`src/rtl/regfile_writeback.sv`:
```
// regfile_writeback
//   Sole driver of the register-file write port. Merges single-cycle ALU
//   results with variable-latency LSU results. LSU results wait in an
//   in-order FIFO whose entries can be killed by a younger ALU write to the
//   same destination, so a stale load never overwrites a newer ALU value.
//
// Ports
//   clk, rst                  clock, asynchronous active-high reset
//   alu_valid/alu_rd/alu_data ALU result (always accepted, highest priority)
//   lsu_valid/lsu_rd/lsu_data LSU result offer; lsu_ready = FIFO not full
//   writeReg/writeData/rd_we  registered register-file write port
//   pending                   bit r set while a live queued entry targets xr
//   occupancy                 FIFO entries held, live and dead
module regfile_writeback #(
    parameter int DEPTH = 4
) (
    input  logic                     clk,
    input  logic                     rst,
    input  logic                     alu_valid,
    input  logic [4:0]               alu_rd,
    input  logic [31:0]              alu_data,
    input  logic                     lsu_valid,
    output logic                     lsu_ready,
    input  logic [4:0]               lsu_rd,
    input  logic [31:0]              lsu_data,
    output logic [4:0]               writeReg,
    output logic [31:0]              writeData,
    output logic                     rd_we,
    output logic [31:0]              pending,
    output logic [$clog2(DEPTH):0]   occupancy
);

    localparam int PW = $clog2(DEPTH);
    localparam int OW = PW + 1;
    localparam logic [OW-1:0] FULL = OW'(DEPTH);

    typedef struct packed {
        logic        live;
        logic [4:0]  rd;
        logic [31:0] data;
    } entry_t;

    entry_t          fifo [DEPTH];
    logic [PW-1:0]   rdPtr, wrPtr;
    logic [OW-1:0]   count;
    logic [31:0]     pendingVec;

    logic  aluWrite, push, pop;
    entry_t head;

    assign lsu_ready = (count != FULL);
    assign occupancy = count;
    assign head      = fifo[rdPtr];

    assign aluWrite  = alu_valid && (alu_rd != 5'd0);
    // x0 results complete the handshake but are never stored.
    assign push      = lsu_valid && lsu_ready && (lsu_rd != 5'd0);
    // Any ALU traffic, even to x0, keeps the port and blocks the pop.
    assign pop       = !alu_valid && (count != '0);

    always_comb begin
        pendingVec = '0;
        for (int i = 0; i < DEPTH; i++) begin
            if (fifo[i].live) pendingVec[fifo[i].rd] = 1'b1;
        end
        pendingVec[0] = 1'b0;
    end
    assign pending = pendingVec;

    always_ff @(posedge clk or posedge rst) begin
        if (rst) begin
            rdPtr     <= '0;
            wrPtr     <= '0;
            count     <= '0;
            rd_we     <= 1'b0;
            writeReg  <= '0;
            writeData <= '0;
            for (int i = 0; i < DEPTH; i++) fifo[i] <= '0;
        end else begin
            // Kill older queued writes to the ALU's destination. The push
            // below is applied after this loop, so an entry arriving at the
            // same edge overrides the kill and stays live.
            if (aluWrite) begin
                for (int i = 0; i < DEPTH; i++) begin
                    if (fifo[i].live && fifo[i].rd == alu_rd)
                        fifo[i].live <= 1'b0;
                end
            end

            // A popped slot is cleared so it drops out of pending. Push and
            // pop never hit the same slot: pop needs count>0, push needs
            // count<DEPTH, so the pointers differ whenever both fire.
            if (pop) begin
                fifo[rdPtr].live <= 1'b0;
                rdPtr            <= rdPtr + 1'b1;
            end
            if (push) begin
                fifo[wrPtr] <= '{live: 1'b1, rd: lsu_rd, data: lsu_data};
                wrPtr       <= wrPtr + 1'b1;
            end

            unique case ({push, pop})
                2'b10:   count <= count + 1'b1;
                2'b01:   count <= count - 1'b1;
                default: count <= count;
            endcase

            if (aluWrite) begin
                rd_we     <= 1'b1;
                writeReg  <= alu_rd;
                writeData <= alu_data;
            end else if (pop && head.live) begin
                rd_we     <= 1'b1;
                writeReg  <= head.rd;
                writeData <= head.data;
            end else begin
                rd_we     <= 1'b0;
            end
        end
    end

endmodule

```
`config.mk`:
```
export PLATFORM = asap7
export DESIGN_NAME = regfile_writeback
export DESIGN_NICKNAME = d
export VERILOG_FILES = /design/src/rtl/regfile_writeback.sv
export SDC_FILE = /design/constraint.sdc
export NUM_CORES = 1
export LEC_CHECK = 0
export ABC_AREA = 1
export ABC_CLOCK_PERIOD_IN_PS = 380
export BUFFER_PORTS_ARGS = -buffer_cell BUFx2_ASAP7_75t_R
export CORE_MARGIN = 0.75
export CORE_UTILIZATION = 40
export CORNER = BC
export CTS_BUF_LIST = BUFx4_ASAP7_75t_R BUFx8_ASAP7_75t_R
export CTS_CLUSTER_SIZE = 24
export DETAILED_ROUTE_END_ITERATION = 6
export PLACE_DENSITY = 0.69
export REMOVE_ABC_BUFFERS = 1
export SYNTH_ARGS = -nofsm -noshare
export SYNTH_HDL_FRONTEND = slang
export SYNTH_SLANG_ARGS = --single-unit
```
`constraint.sdc`:
```
# times in ps, capacitances in fF
create_clock -name clk -period 380 [get_ports clk]
set_input_delay 19 -clock clk [delete_from_list [all_inputs] [get_ports clk]]
set_output_delay 19 -clock clk [all_outputs]
set_load 1 [all_outputs]
```
==> results of run 1 <==
-- routing by layer --
metal	vias up	GRT usage	routed length (µm)	part of all wire
M3	736	0.2109	2091	0.51
M1	4883	-	-	-
M5	0	0.02066	78	0.019
M7	-	0	0	0
M6	0	0	0	0
M2	7484	0.2418	1642	0.40
M4	94	0.01923	321	0.078
-- sequential cells by signal (all words and copies together) (netlist names) --
| name | cells |
|---|---|
| fifo | 152 |
| writeData | 32 |
| writeReg | 5 |
| occupancy | 3 |
| rdPtr | 2 |
| wrPtr | 2 |
| rd_we | 1 |
-- power groups by stage --
stage	clock network (mW)	logic [mW]	registers, mW
6_report	0.570	2.51	1.66
5_1_grt	0.596	2.62	1.68
4_1_cts	0.575	2.51	1.65
3_5_place_dp	0	2.39	1.67
3_3_place_gp	0	2.37	1.67
2_1_floorplan	0	2.03	1.64
-- cell usage after synthesis --
| cell | n |
|---|---|
| TIEHIx1 | 1 |
| NOR3x1 | 1 |
| OA21x2 | 130 |
| XNOR2x2 | 8 |
| INVx3 | 1 |
| OR2x2 | 3 |
| OAI21x1 | 47 |
| OA22x2 | 64 |
| OR4x1 | 28 |
| AND2x2 | 146 |
| INVx2 | 2 |
| AOI21x1 | 34 |
| NOR2x1 | 60 |
| NAND3x1 | 37 |
| NAND2x1 | 151 |
| AO21x1 | 27 |
| INVx1 | 83 |
| AOI22x1 | 3 |
| TIELOx1 | 1 |
| BUFx6f | 3 |
| AND3x1 | 73 |
| BUFx12f | 3 |
| AO22x1 | 6 |
| NAND2x2 | 2 |
| BUFx2 | 50 |
| BUFx4f | 1 |
| XOR2x2 | 16 |
| DFFASRHQNx1 | 197 |
| INVx4 | 2 |
| BUFx3 | 20 |
| OAI22x1 | 10 |
-- worst max path at each step --
stage	slack (ps)	endpoint	cells after the start
detailed placement	115	writeData[2]	7
finish	104	fifo[76]	8
global route	97	fifo[87]	8
CTS	109	fifo[142]	8
floorplan	-132	writeData[0]	7
global placement	120	writeData[20]	7
-- cell families (layout without fill, tap and decap cells) --
kind of cell	Yosys count	in the layout	synth area share
simple gates	501	501	0.2715
buf+inv	165	500	0.06183
flops	197	197	0.4303
other cells	2	198	0.0005040
compound gates	321	321	0.2137
xor+xnor	24	24	0.02218
-- layout make-up --
type / instances / share of cell area
multi-input combinational: 846 / 0.4121
sequential: 197 / 0.3486
timing repair buffer: 380 / 0.1328
tie: 198 / 0.04042
tap: 152 / 0.02069
inverter: 88 / 0.01878
clock buffer: 20 / 0.01565
clock inverter: 12 / 0.01089
-- metrics by stage --
stage	TNS (ps)	utilization	area [µm²]
finish	0	0.5022	214.2
CTS	0	0.5018	214.1
floorplan	-7738	-	175.4
global route	0	0.5022	214.2
detailed placement	0	0.4530	193.2
global placement	0	0.4530	193.2
-- worst min-delay path: cells and delay by family --
family / cells / cell delay [ps]
buffers and inverters: 3 / 63
-- what timing repair did --
| item | in CTS | in global routing |
|---|---|---|
| resized for setup | 0 | 0 |
| endpoints found under the hold margin | 241 | 2 |
| hold buffers | 208 | 2 |
| endpoints found under the setup margin | 0 | 0 |
==> reports/qor.csv, run 1 <==
stage,metric,value,unit
timing,drv_slew,0,
route,wl,4.133,mm
global_route,grt_pass1_wl,6.578,mm
route,ant_nets,0,
route,num_vias,13200,
clock_network,clock-sinks,197,
die,chipWidth,22.33,µm
worst_setup_path,startpoint,occupancy[0],
route,drc,0,
die,rows,76,
route,post_drt_wl_per_cell,2.183,µm
pwr,p_sw,1.897,mW
pwr,switching_share,0.4001,
cells_and_area,mostFrequentLayoutCells,"360 x BUFx2, 197 x DFFASRHQNx1, 197 x TIEHIx1, 147 x NAND2x1, 146 x AND2x2",
cells_and_area,syn2layout_area_growth,23.44,%
timing,setup_slack,104.5,ps
global_route,grt_start_max_net_pins,76,
clock_network,insertion_delay,62,ps
die,dieArea,498.6,µm²
worst_setup_path,r2r_setup_slack,104,ps
synth,syn_area,173.6,µm²
worst_setup_path,crit_top_cell,NAND2x2,
global_route,track_usage,0.1011,
worst_setup_path,worstPathMaxFanout,30,
worst_setup_path,cp-end-kind,register,
flow_run,maxCapViolations,0,
timing,post-route-period-util,0.7251,
pwr,intPower,2.844,mW
placed_design,port_buffers,150,
die,die_h,22.33,µm
cells_and_area,fin_cells,1893,
global_route,grt_pass1_vias,12530,
worst_setup_path,critPathArrivalTime,323,ps
pwr,power_density,22130,nW/µm²
timing,rsz0062_at_grt,false,
cells_and_area,drive_above_1_share,0.4543,
timing,period_needed,275.5,ps
die,core-area,426.6,µm²
timing,whs,-4.845,ps
synth,synth.top_cell.area_share,0.4303,
worst_setup_path,crit_type,reg -> reg,
timing,fmax,3629,MHz
route,drt_iter0_markers,294,
hold_path,hold_path.class,in -> async,
synth,ys_ff_latch,197,
pwr,pwr-share-seq,0.349,
pwr,ir_drop,5828,µV
worst_setup_path,r2r_cells,8,
synth,synth_warnings,1,
timing,setup_violations,0,
die,boundaryPins,152,
cells_and_area,num_antenna_cells,0,
synth,yosysTopAreaCell,DFFASRHQNx1,
pwr,fin_total_pwr,4.741,mW
cells_and_area,multi_input_area,88.30,µm²
cells_and_area,fillers,2160,
pwr,leakage,113.6,nW
cells_and_area,layout_commonest_cell,BUFx2,
clock_network,clk_pin_slew,16,ps
placed_design,globalplace.congestion,0.5720,
route,viasPerCell,6.971,
synth,postSynthAreaPerCell,0.1434,µm²
synth,yosysSeqAreaShare,0.4303,
clock_network,cts_setup_buffers,0,
clock_network,cts_tree,done,
run_status,status,"finished, violations left",
placed_design,post-dp-hpwl,2.728,mm
clock_network,cts_buffers,17,
timing,maxSlewHeadroom,0.4840,
timing,hold_viol,3,
worst_setup_path,path_buf_inv,2,
pwr,combPwrFrac,0.530,
placed_design,dpl.cell_count,1651,
worst_setup_path,crit_required,428,ps
worst_setup_path,slowest_delay,58,ps
worst_setup_path,worstSetupStartpointType,register,
synth,postSynthCellCount,1210,
cells_and_area,layout.area.seq,74.68,µm²
synth,synth_area_leaders,"DFFASRHQNx1 43%, OA21x2 7.6%, NAND2x1 7.6%, AND2x2 7.4%, OA22x2 5.4%",
global_route,overflow,0,
timing,worstMarginPinSlew,165.1,ps
worst_setup_path,r2r_end,fifo[76],
worst_setup_path,r2r_start,occupancy[0],
timing,skew,5.184,ps
clock_network,htree_levels,4,
clock_network,root_buffer,BUFx4,
run_status,failed_checks,hold timing,
synth,synth_cell_types,31,
pwr,p_clk_frac,0.120,
worst_setup_path,crit_slowest_cell,DFFASRHQNx1,
placed_design,pre_cts_ws,115.1,ps
worst_setup_path,crit_family,simple AND/OR/NAND/NOR gates,
worst_setup_path,path_cells,NAND2x2 -> OAI21x1 -> NOR2x1 -> NAND2x2 -> BUFx6f -> NAND2x1 -> OA21x2 -> BUFx2,
route,drt_pass1_iterations,4,
clock_network,cts_buffer_depth,2,
die,initial_core_util,0.4068,
cells_and_area,nets,1806,
Power figures use the tool's default switching activity.
==> run 2: changes to the inputs <==
ABC_CLOCK_PERIOD_IN_PS = 276   (was 380)
PLACE_DENSITY = 0.67   (was 0.69)
clock period = 276 ps   (was 380 ps; I/O delays follow)
==> reports/qor.csv, run 2 (same netlist as run 1, synthesis figures left out) <==
stage,metric,value,unit
pwr,fin_total_pwr,6.484,mW
worst_setup_path,crit_family,simple AND/OR/NAND/NOR gates,
clock_network,htree_levels,4,
timing,hold_viol,0,
cells_and_area,layout_commonest_cell,BUFx2,
die,dieArea,498.6,µm²
run_status,status,"complete, no violations",
placed_design,globalplace.congestion,0.5906,
timing,period_needed,260.4,ps
die,die_h,22.33,µm
clock_network,clk_pin_slew,18,ps
clock_network,clock-sinks,197,
route,viasPerCell,6.896,
hold_path,hold_path.class,in -> async,
worst_setup_path,r2r_end,fifo[137],
worst_setup_path,worstPathMaxFanout,58,
die,boundaryPins,152,
die,core-area,426.6,µm²
clock_network,cts_buffers,17,
timing,setup_slack,15.64,ps
placed_design,post-dp-hpwl,2.776,mm
cells_and_area,nets,1848,
pwr,power_density,29980,nW/µm²
timing,maxSlewHeadroom,0.4550,
cells_and_area,fillers,2198,
flow_run,maxCapViolations,0,
cells_and_area,syn2layout_area_growth,24.62,%
timing,fmax,3841,MHz
route,drc,0,
route,wl,4.119,mm
worst_setup_path,crit_required,323,ps
cells_and_area,num_antenna_cells,0,
route,ant_nets,0,
global_route,grt_pass1_vias,12390,
clock_network,cts_tree,done,
clock_network,insertion_delay,62,ps
timing,setup_violations,0,
timing,worstMarginPinSlew,174.4,ps
pwr,pwr-share-seq,0.351,
timing,drv_slew,0,
route,wl_m3,2.105,mm
pwr,switching_share,0.3962,
worst_setup_path,path_buf_inv,2,
die,chipWidth,22.33,µm
die,rows,76,
worst_setup_path,cp-end-kind,register,
route,drt_pass1_iterations,4,
route,num_vias,13340,
global_route,track_usage,0.09921,
cells_and_area,drive_above_1_share,0.4675,
cells_and_area,largest_register_ffs,152,
clock_network,cts_buffer_depth,2,
worst_setup_path,path_cells,NAND2x2 -> OAI21x1 -> NOR2x2 -> NAND2x2 -> BUFx6f -> NAND2x1 -> OA21x2 -> BUFx2,
timing,skew,3.807,ps
global_route,grt_pass1_wl,6.439,mm
timing,rsz0062_at_grt,false,
pwr,leakage,115.5,nW
route,top_layer,M5,
route,post_drt_wl_per_cell,2.130,µm
pwr,ir_drop,7477,µV
route,route.m4.wl,344,µm
timing,whs,0.7781,ps
worst_setup_path,r2r_setup_slack,16,ps
worst_setup_path,r2r_start,occupancy[0],
die,initial_core_util,0.4068,
worst_setup_path,worstSetupStartpointType,register,
worst_setup_path,crit_slowest_cell,DFFASRHQNx1,
route,drt_iter0_markers,226,
worst_setup_path,crit_top_cell,NAND2x2,
worst_setup_path,slowest_delay,57,ps
placed_design,pre_cts_ws,27.88,ps
placed_design,port_buffers,150,
route,m2_length,1.598,mm
pwr,p_sw,2.569,mW
cells_and_area,fin_util,0.5070,
cells_and_area,mostFrequentLayoutCells,"392 x BUFx2, 197 x DFFASRHQNx1, 197 x TIEHIx1, 147 x NAND2x1, 146 x AND2x2",
pwr,combPwrFrac,0.537,
clock_network,root_buffer,BUFx4,
worst_setup_path,crit_type,reg -> reg,
worst_setup_path,r2r_cells,8,
timing,post-route-period-util,0.9433,
global_route,grt_start_max_net_pins,59,
cells_and_area,reg.largest.list,"fifo (152), writeData (32), writeReg (5)",
timing,fin_setup_tns,0,ps
global_route,overflow,0,
cells_and_area,largest_register,fifo,
pwr,intPower,3.915,mW
worst_setup_path,critPathArrivalTime,307,ps
pwr,p_clk_frac,0.113,
[run 2: timing repair]
item | CTS | global route
setup endpoints to repair | 0 | 20
setup buffers | 0 | 4
endpoints found under the hold margin | 204 | 0
hold buffers | 242 | 0
resized for setup | 0 | 1
[run 2: cell type report]
class | instances | area [µm²] | share of cell area
clock buffer | 20 | 3.353 | 0.01550
clock inverter | 11 | 1.123 | 0.005190
inverter | 88 | 4.024 | 0.01860
multi-input combinational | 846 | 88.35 | 0.4085
sequential | 197 | 74.68 | 0.3453
tap | 152 | 4.432 | 0.02049
tie | 198 | 8.661 | 0.04004
timing repair buffer | 422 | 31.67 | 0.1464
[run 2: how the worst max path moves through the flow]
stage | start | to | slack [ps] | cells past startpoint
floorplan | alu_rd[4] | writeData[0] | -231 | 7
global placement | occupancy[0] | fifo[126] | 29 | 7
detailed placement | occupancy[0] | writeData[28] | 28 | 7
CTS | occupancy[0] | fifo[137] | 15 | 8
global route | occupancy[0] | fifo[137] | 9 | 8
finish | occupancy[0] | fifo[137] | 16 | 8
[run 2: power by group through the flow]
stage	clock network, mW	logic [mW]	registers (mW)
after floorplan	0	2.80	2.26
after global placement	0	3.25	2.29
after detailed placement	0	3.28	2.30
after CTS	0.735	3.45	2.27
after global routing	0.764	3.63	2.30
final	0.731	3.48	2.27
[run 2: metal layers]
metal | vias up | global-route usage
M7 | - | 0
M6 | 0 | 0
M5 | 0 | 0.01769
M4 | 84 | 0.01892
M3 | 750 | 0.2064
M2 | 7537 | 0.2403
M1 | 4966 | -
[run 2: per-stage QoR]
| step | cell area [µm²] | std cells |
|---|---|---|
| final | 216.3 | 1934 |
| after global routing | 216.3 | 1934 |
| after CTS | 215.9 | 1930 |
| after detailed placement | 193.8 | 1657 |
| after global placement | 193.8 | 1657 |
| after floorplan | 175.4 | 1329 |
[run 2: worst register-to-register path: cells and delay by family, from the launching register on]
family	cells	stage delay, ps
AND/OR/NAND/NOR	4	125
buffers and inverters	2	32
AO/OA/AOI/OAI	2	33
flip-flops	1	57
==> run 3: changes to the inputs <==
==> constraint.sdc (replaced) <==
# times in ps, capacitances in fF
create_clock -name clk -period 276 [get_ports clk]
set_input_delay 0 -clock clk [delete_from_list [all_inputs] [get_ports clk]]
set_output_delay 0 -clock clk [all_outputs]
set_load 1 [all_outputs]
==> reports/qor.csv, run 3 (same netlist as run 1, synthesis figures left out) <==
stage,metric,value,unit
cells_and_area,layout_commonest_cell,BUFx2,
flow_run,maxCapViolations,0,
worst_setup_path,cp-end-kind,register,
route,drc,0,
timing,rsz0062_at_grt,false,
route,wl,4.235,mm
cells_and_area,fin_cells,2017,
pwr,p_sw,2.590,mW
pwr,switching_share,0.3928,
route,ant_nets,0,
placed_design,dpl.cell_count,1656,
worst_setup_path,crit_required,321,ps
die,rows,76,
cells_and_area,mostFrequentLayoutCells,"481 x BUFx2, 197 x DFFASRHQNx1, 197 x TIEHIx1, 147 x NAND2x1, 146 x AND2x2",
global_route,grt_start_max_net_pins,89,
cells_and_area,reg.largest.list,"fifo (152), writeData (32), writeReg (5)",
route,viasPerCell,6.857,
clock_network,insertion_delay,62,ps
cells_and_area,largest_register_ffs,152,
die,core-area,426.6,µm²
pwr,power_density,29700,nW/µm²
timing,hold_viol,0,
pwr,pwr-share-seq,0.345,
pwr,intPower,4.004,mW
clock_network,clock-sinks,197,
pwr,ir_drop,11110,µV
pwr,leakage,119.3,nW
pwr,combPwrFrac,0.545,
route,drt_iter0_markers,314,
global_route,overflow,0,
timing,fmax,3877,MHz
timing,skew,5.240,ps
clock_network,root_buffer,BUFx4,
pwr,p_clk_frac,0.110,
route,num_vias,13830,
timing,worstMarginPinSlew,156.3,ps
timing,maxSlewHeadroom,0.5115,
hold_path,hold_path.class,in -> reg,
worst_setup_path,critPathArrivalTime,303,ps
cells_and_area,syn2layout_area_growth,27.92,%
placed_design,post-dp-hpwl,2.780,mm
pwr,fin_total_pwr,6.594,mW
route,post_drt_wl_per_cell,2.100,µm
worst_setup_path,worstSetupStartpointType,register,
clock_network,clk_pin_slew,18,ps
timing,post-route-period-util,0.9346,
timing,setup_violations,0,
cells_and_area,drive_above_1_share,0.4906,
clock_network,cts_tree,done,
die,dieArea,498.6,µm²
global_route,grt_pass1_vias,13210,
cells_and_area,nets,1932,
cells_and_area,largest_register,fifo,
global_route,grt_pass1_wl,6.728,mm
clock_network,htree_levels,4,
clock_network,cts_buffer_depth,2,
timing,setup_slack,18.05,ps
clock_network,cts_buffers,17,
timing,drv_slew,0,
global_route,track_usage,0.1033,
worst_setup_path,crit_type,reg -> reg,
placed_design,port_buffers,150,
worst_setup_path,worstPathMaxFanout,33,
die,chipWidth,22.33,µm
route,drt_pass1_iterations,4,
run_status,status,"complete, no violations",
die,die_h,22.33,µm
cells_and_area,num_antenna_cells,0,
die,initial_core_util,0.4068,
placed_design,pre_cts_ws,28.21,ps
timing,period_needed,258.0,ps
placed_design,globalplace.congestion,0.5845,
clock_network,cts_setup_buffers,0,
die,boundaryPins,152,
[run 3: cell types whose count changed in the layout (fill, tap and decap cells not counted), moves of 2 or more]
cell	change
INVx2	-2
BUFx2	+89
BUFx4	+2
BUFx3	-5
INVx3	+2
[run 3: per-layer routing]
layer,wire length [µm],global-route usage,vias to the layer above
M1,-,-,5133
M2,1597,0.2444,7721
M3,2169,0.2201,888
M4,388,0.01892,88
M5,79,0.01857,0
M6,0,0,0
M7,0,0,-
[run 3: worst paths after layout]
kind	from	endpoint	slack [ps]	cells past startpoint
min reg2reg	fifo[122]	fifo[122]	48	2
min	alu_data[16]	writeData[16]	2	7
min in group asynchronous	rst	fifo[61]	3	6
max in group asynchronous	rst	fifo[102]	221	6
max	occupancy[0]	writeData[2]	18	7
max reg2reg	occupancy[0]	writeData[2]	18	7
[run 3: repair_timing]
action / 4_1_cts / 5_1_grt
resized for setup: 0 / 0
setup endpoints to repair: 0 / 0
hold endpoints to repair: 237 / 0
hold buffers: 331 / 0
[run 3: cell type report]
cell class              count  area, µm²
fillers                  2221      204.6
multi-input cells         846      88.30
flip-flops and latches    197      74.68
repair buffers            506      37.72
tie cells                 198      8.661
well taps                 152      4.432
inverters                  88      4.024
clock buffers              22      3.558
clock inverters             8     0.6415
[run 3: power groups by stage]
| stage | registers (mW) | clock network [mW] | logic [mW] |
|---|---|---|---|
| after global routing | 2.31 | 0.760 | 3.75 |
| after floorplan | 2.26 | 0 | 2.80 |
| after detailed placement | 2.30 | 0 | 3.29 |
| final | 2.27 | 0.726 | 3.59 |
| after global placement | 2.29 | 0 | 3.26 |
| after CTS | 2.27 | 0.729 | 3.58 |
[run 3: worst max-delay path: stages, from the launching register on]
cell,delay (ps)
DFFASRHQNx1,57
NAND2x2,20
OAI21x1,26
INVx4,19
OAI21x1,18
NAND2x2,23
INVx4,33
OAI21x1,22
[run 3: per-stage QoR]
step / TNS [ps] / util / cell area, µm² / hold WS (ps)
after detailed placement: 0 / 0.4540 / 193.7 / 11.83
after CTS: 0 / 0.5204 / 222.0 / 0.03521
after floorplan: -43386 / - / 175.4 / 4.884
after global placement: 0 / 0.4540 / 193.7 / 11.87
after global routing: 0 / 0.5204 / 222.0 / 0.7657
final: 0 / 0.5204 / 222.0 / 1.603
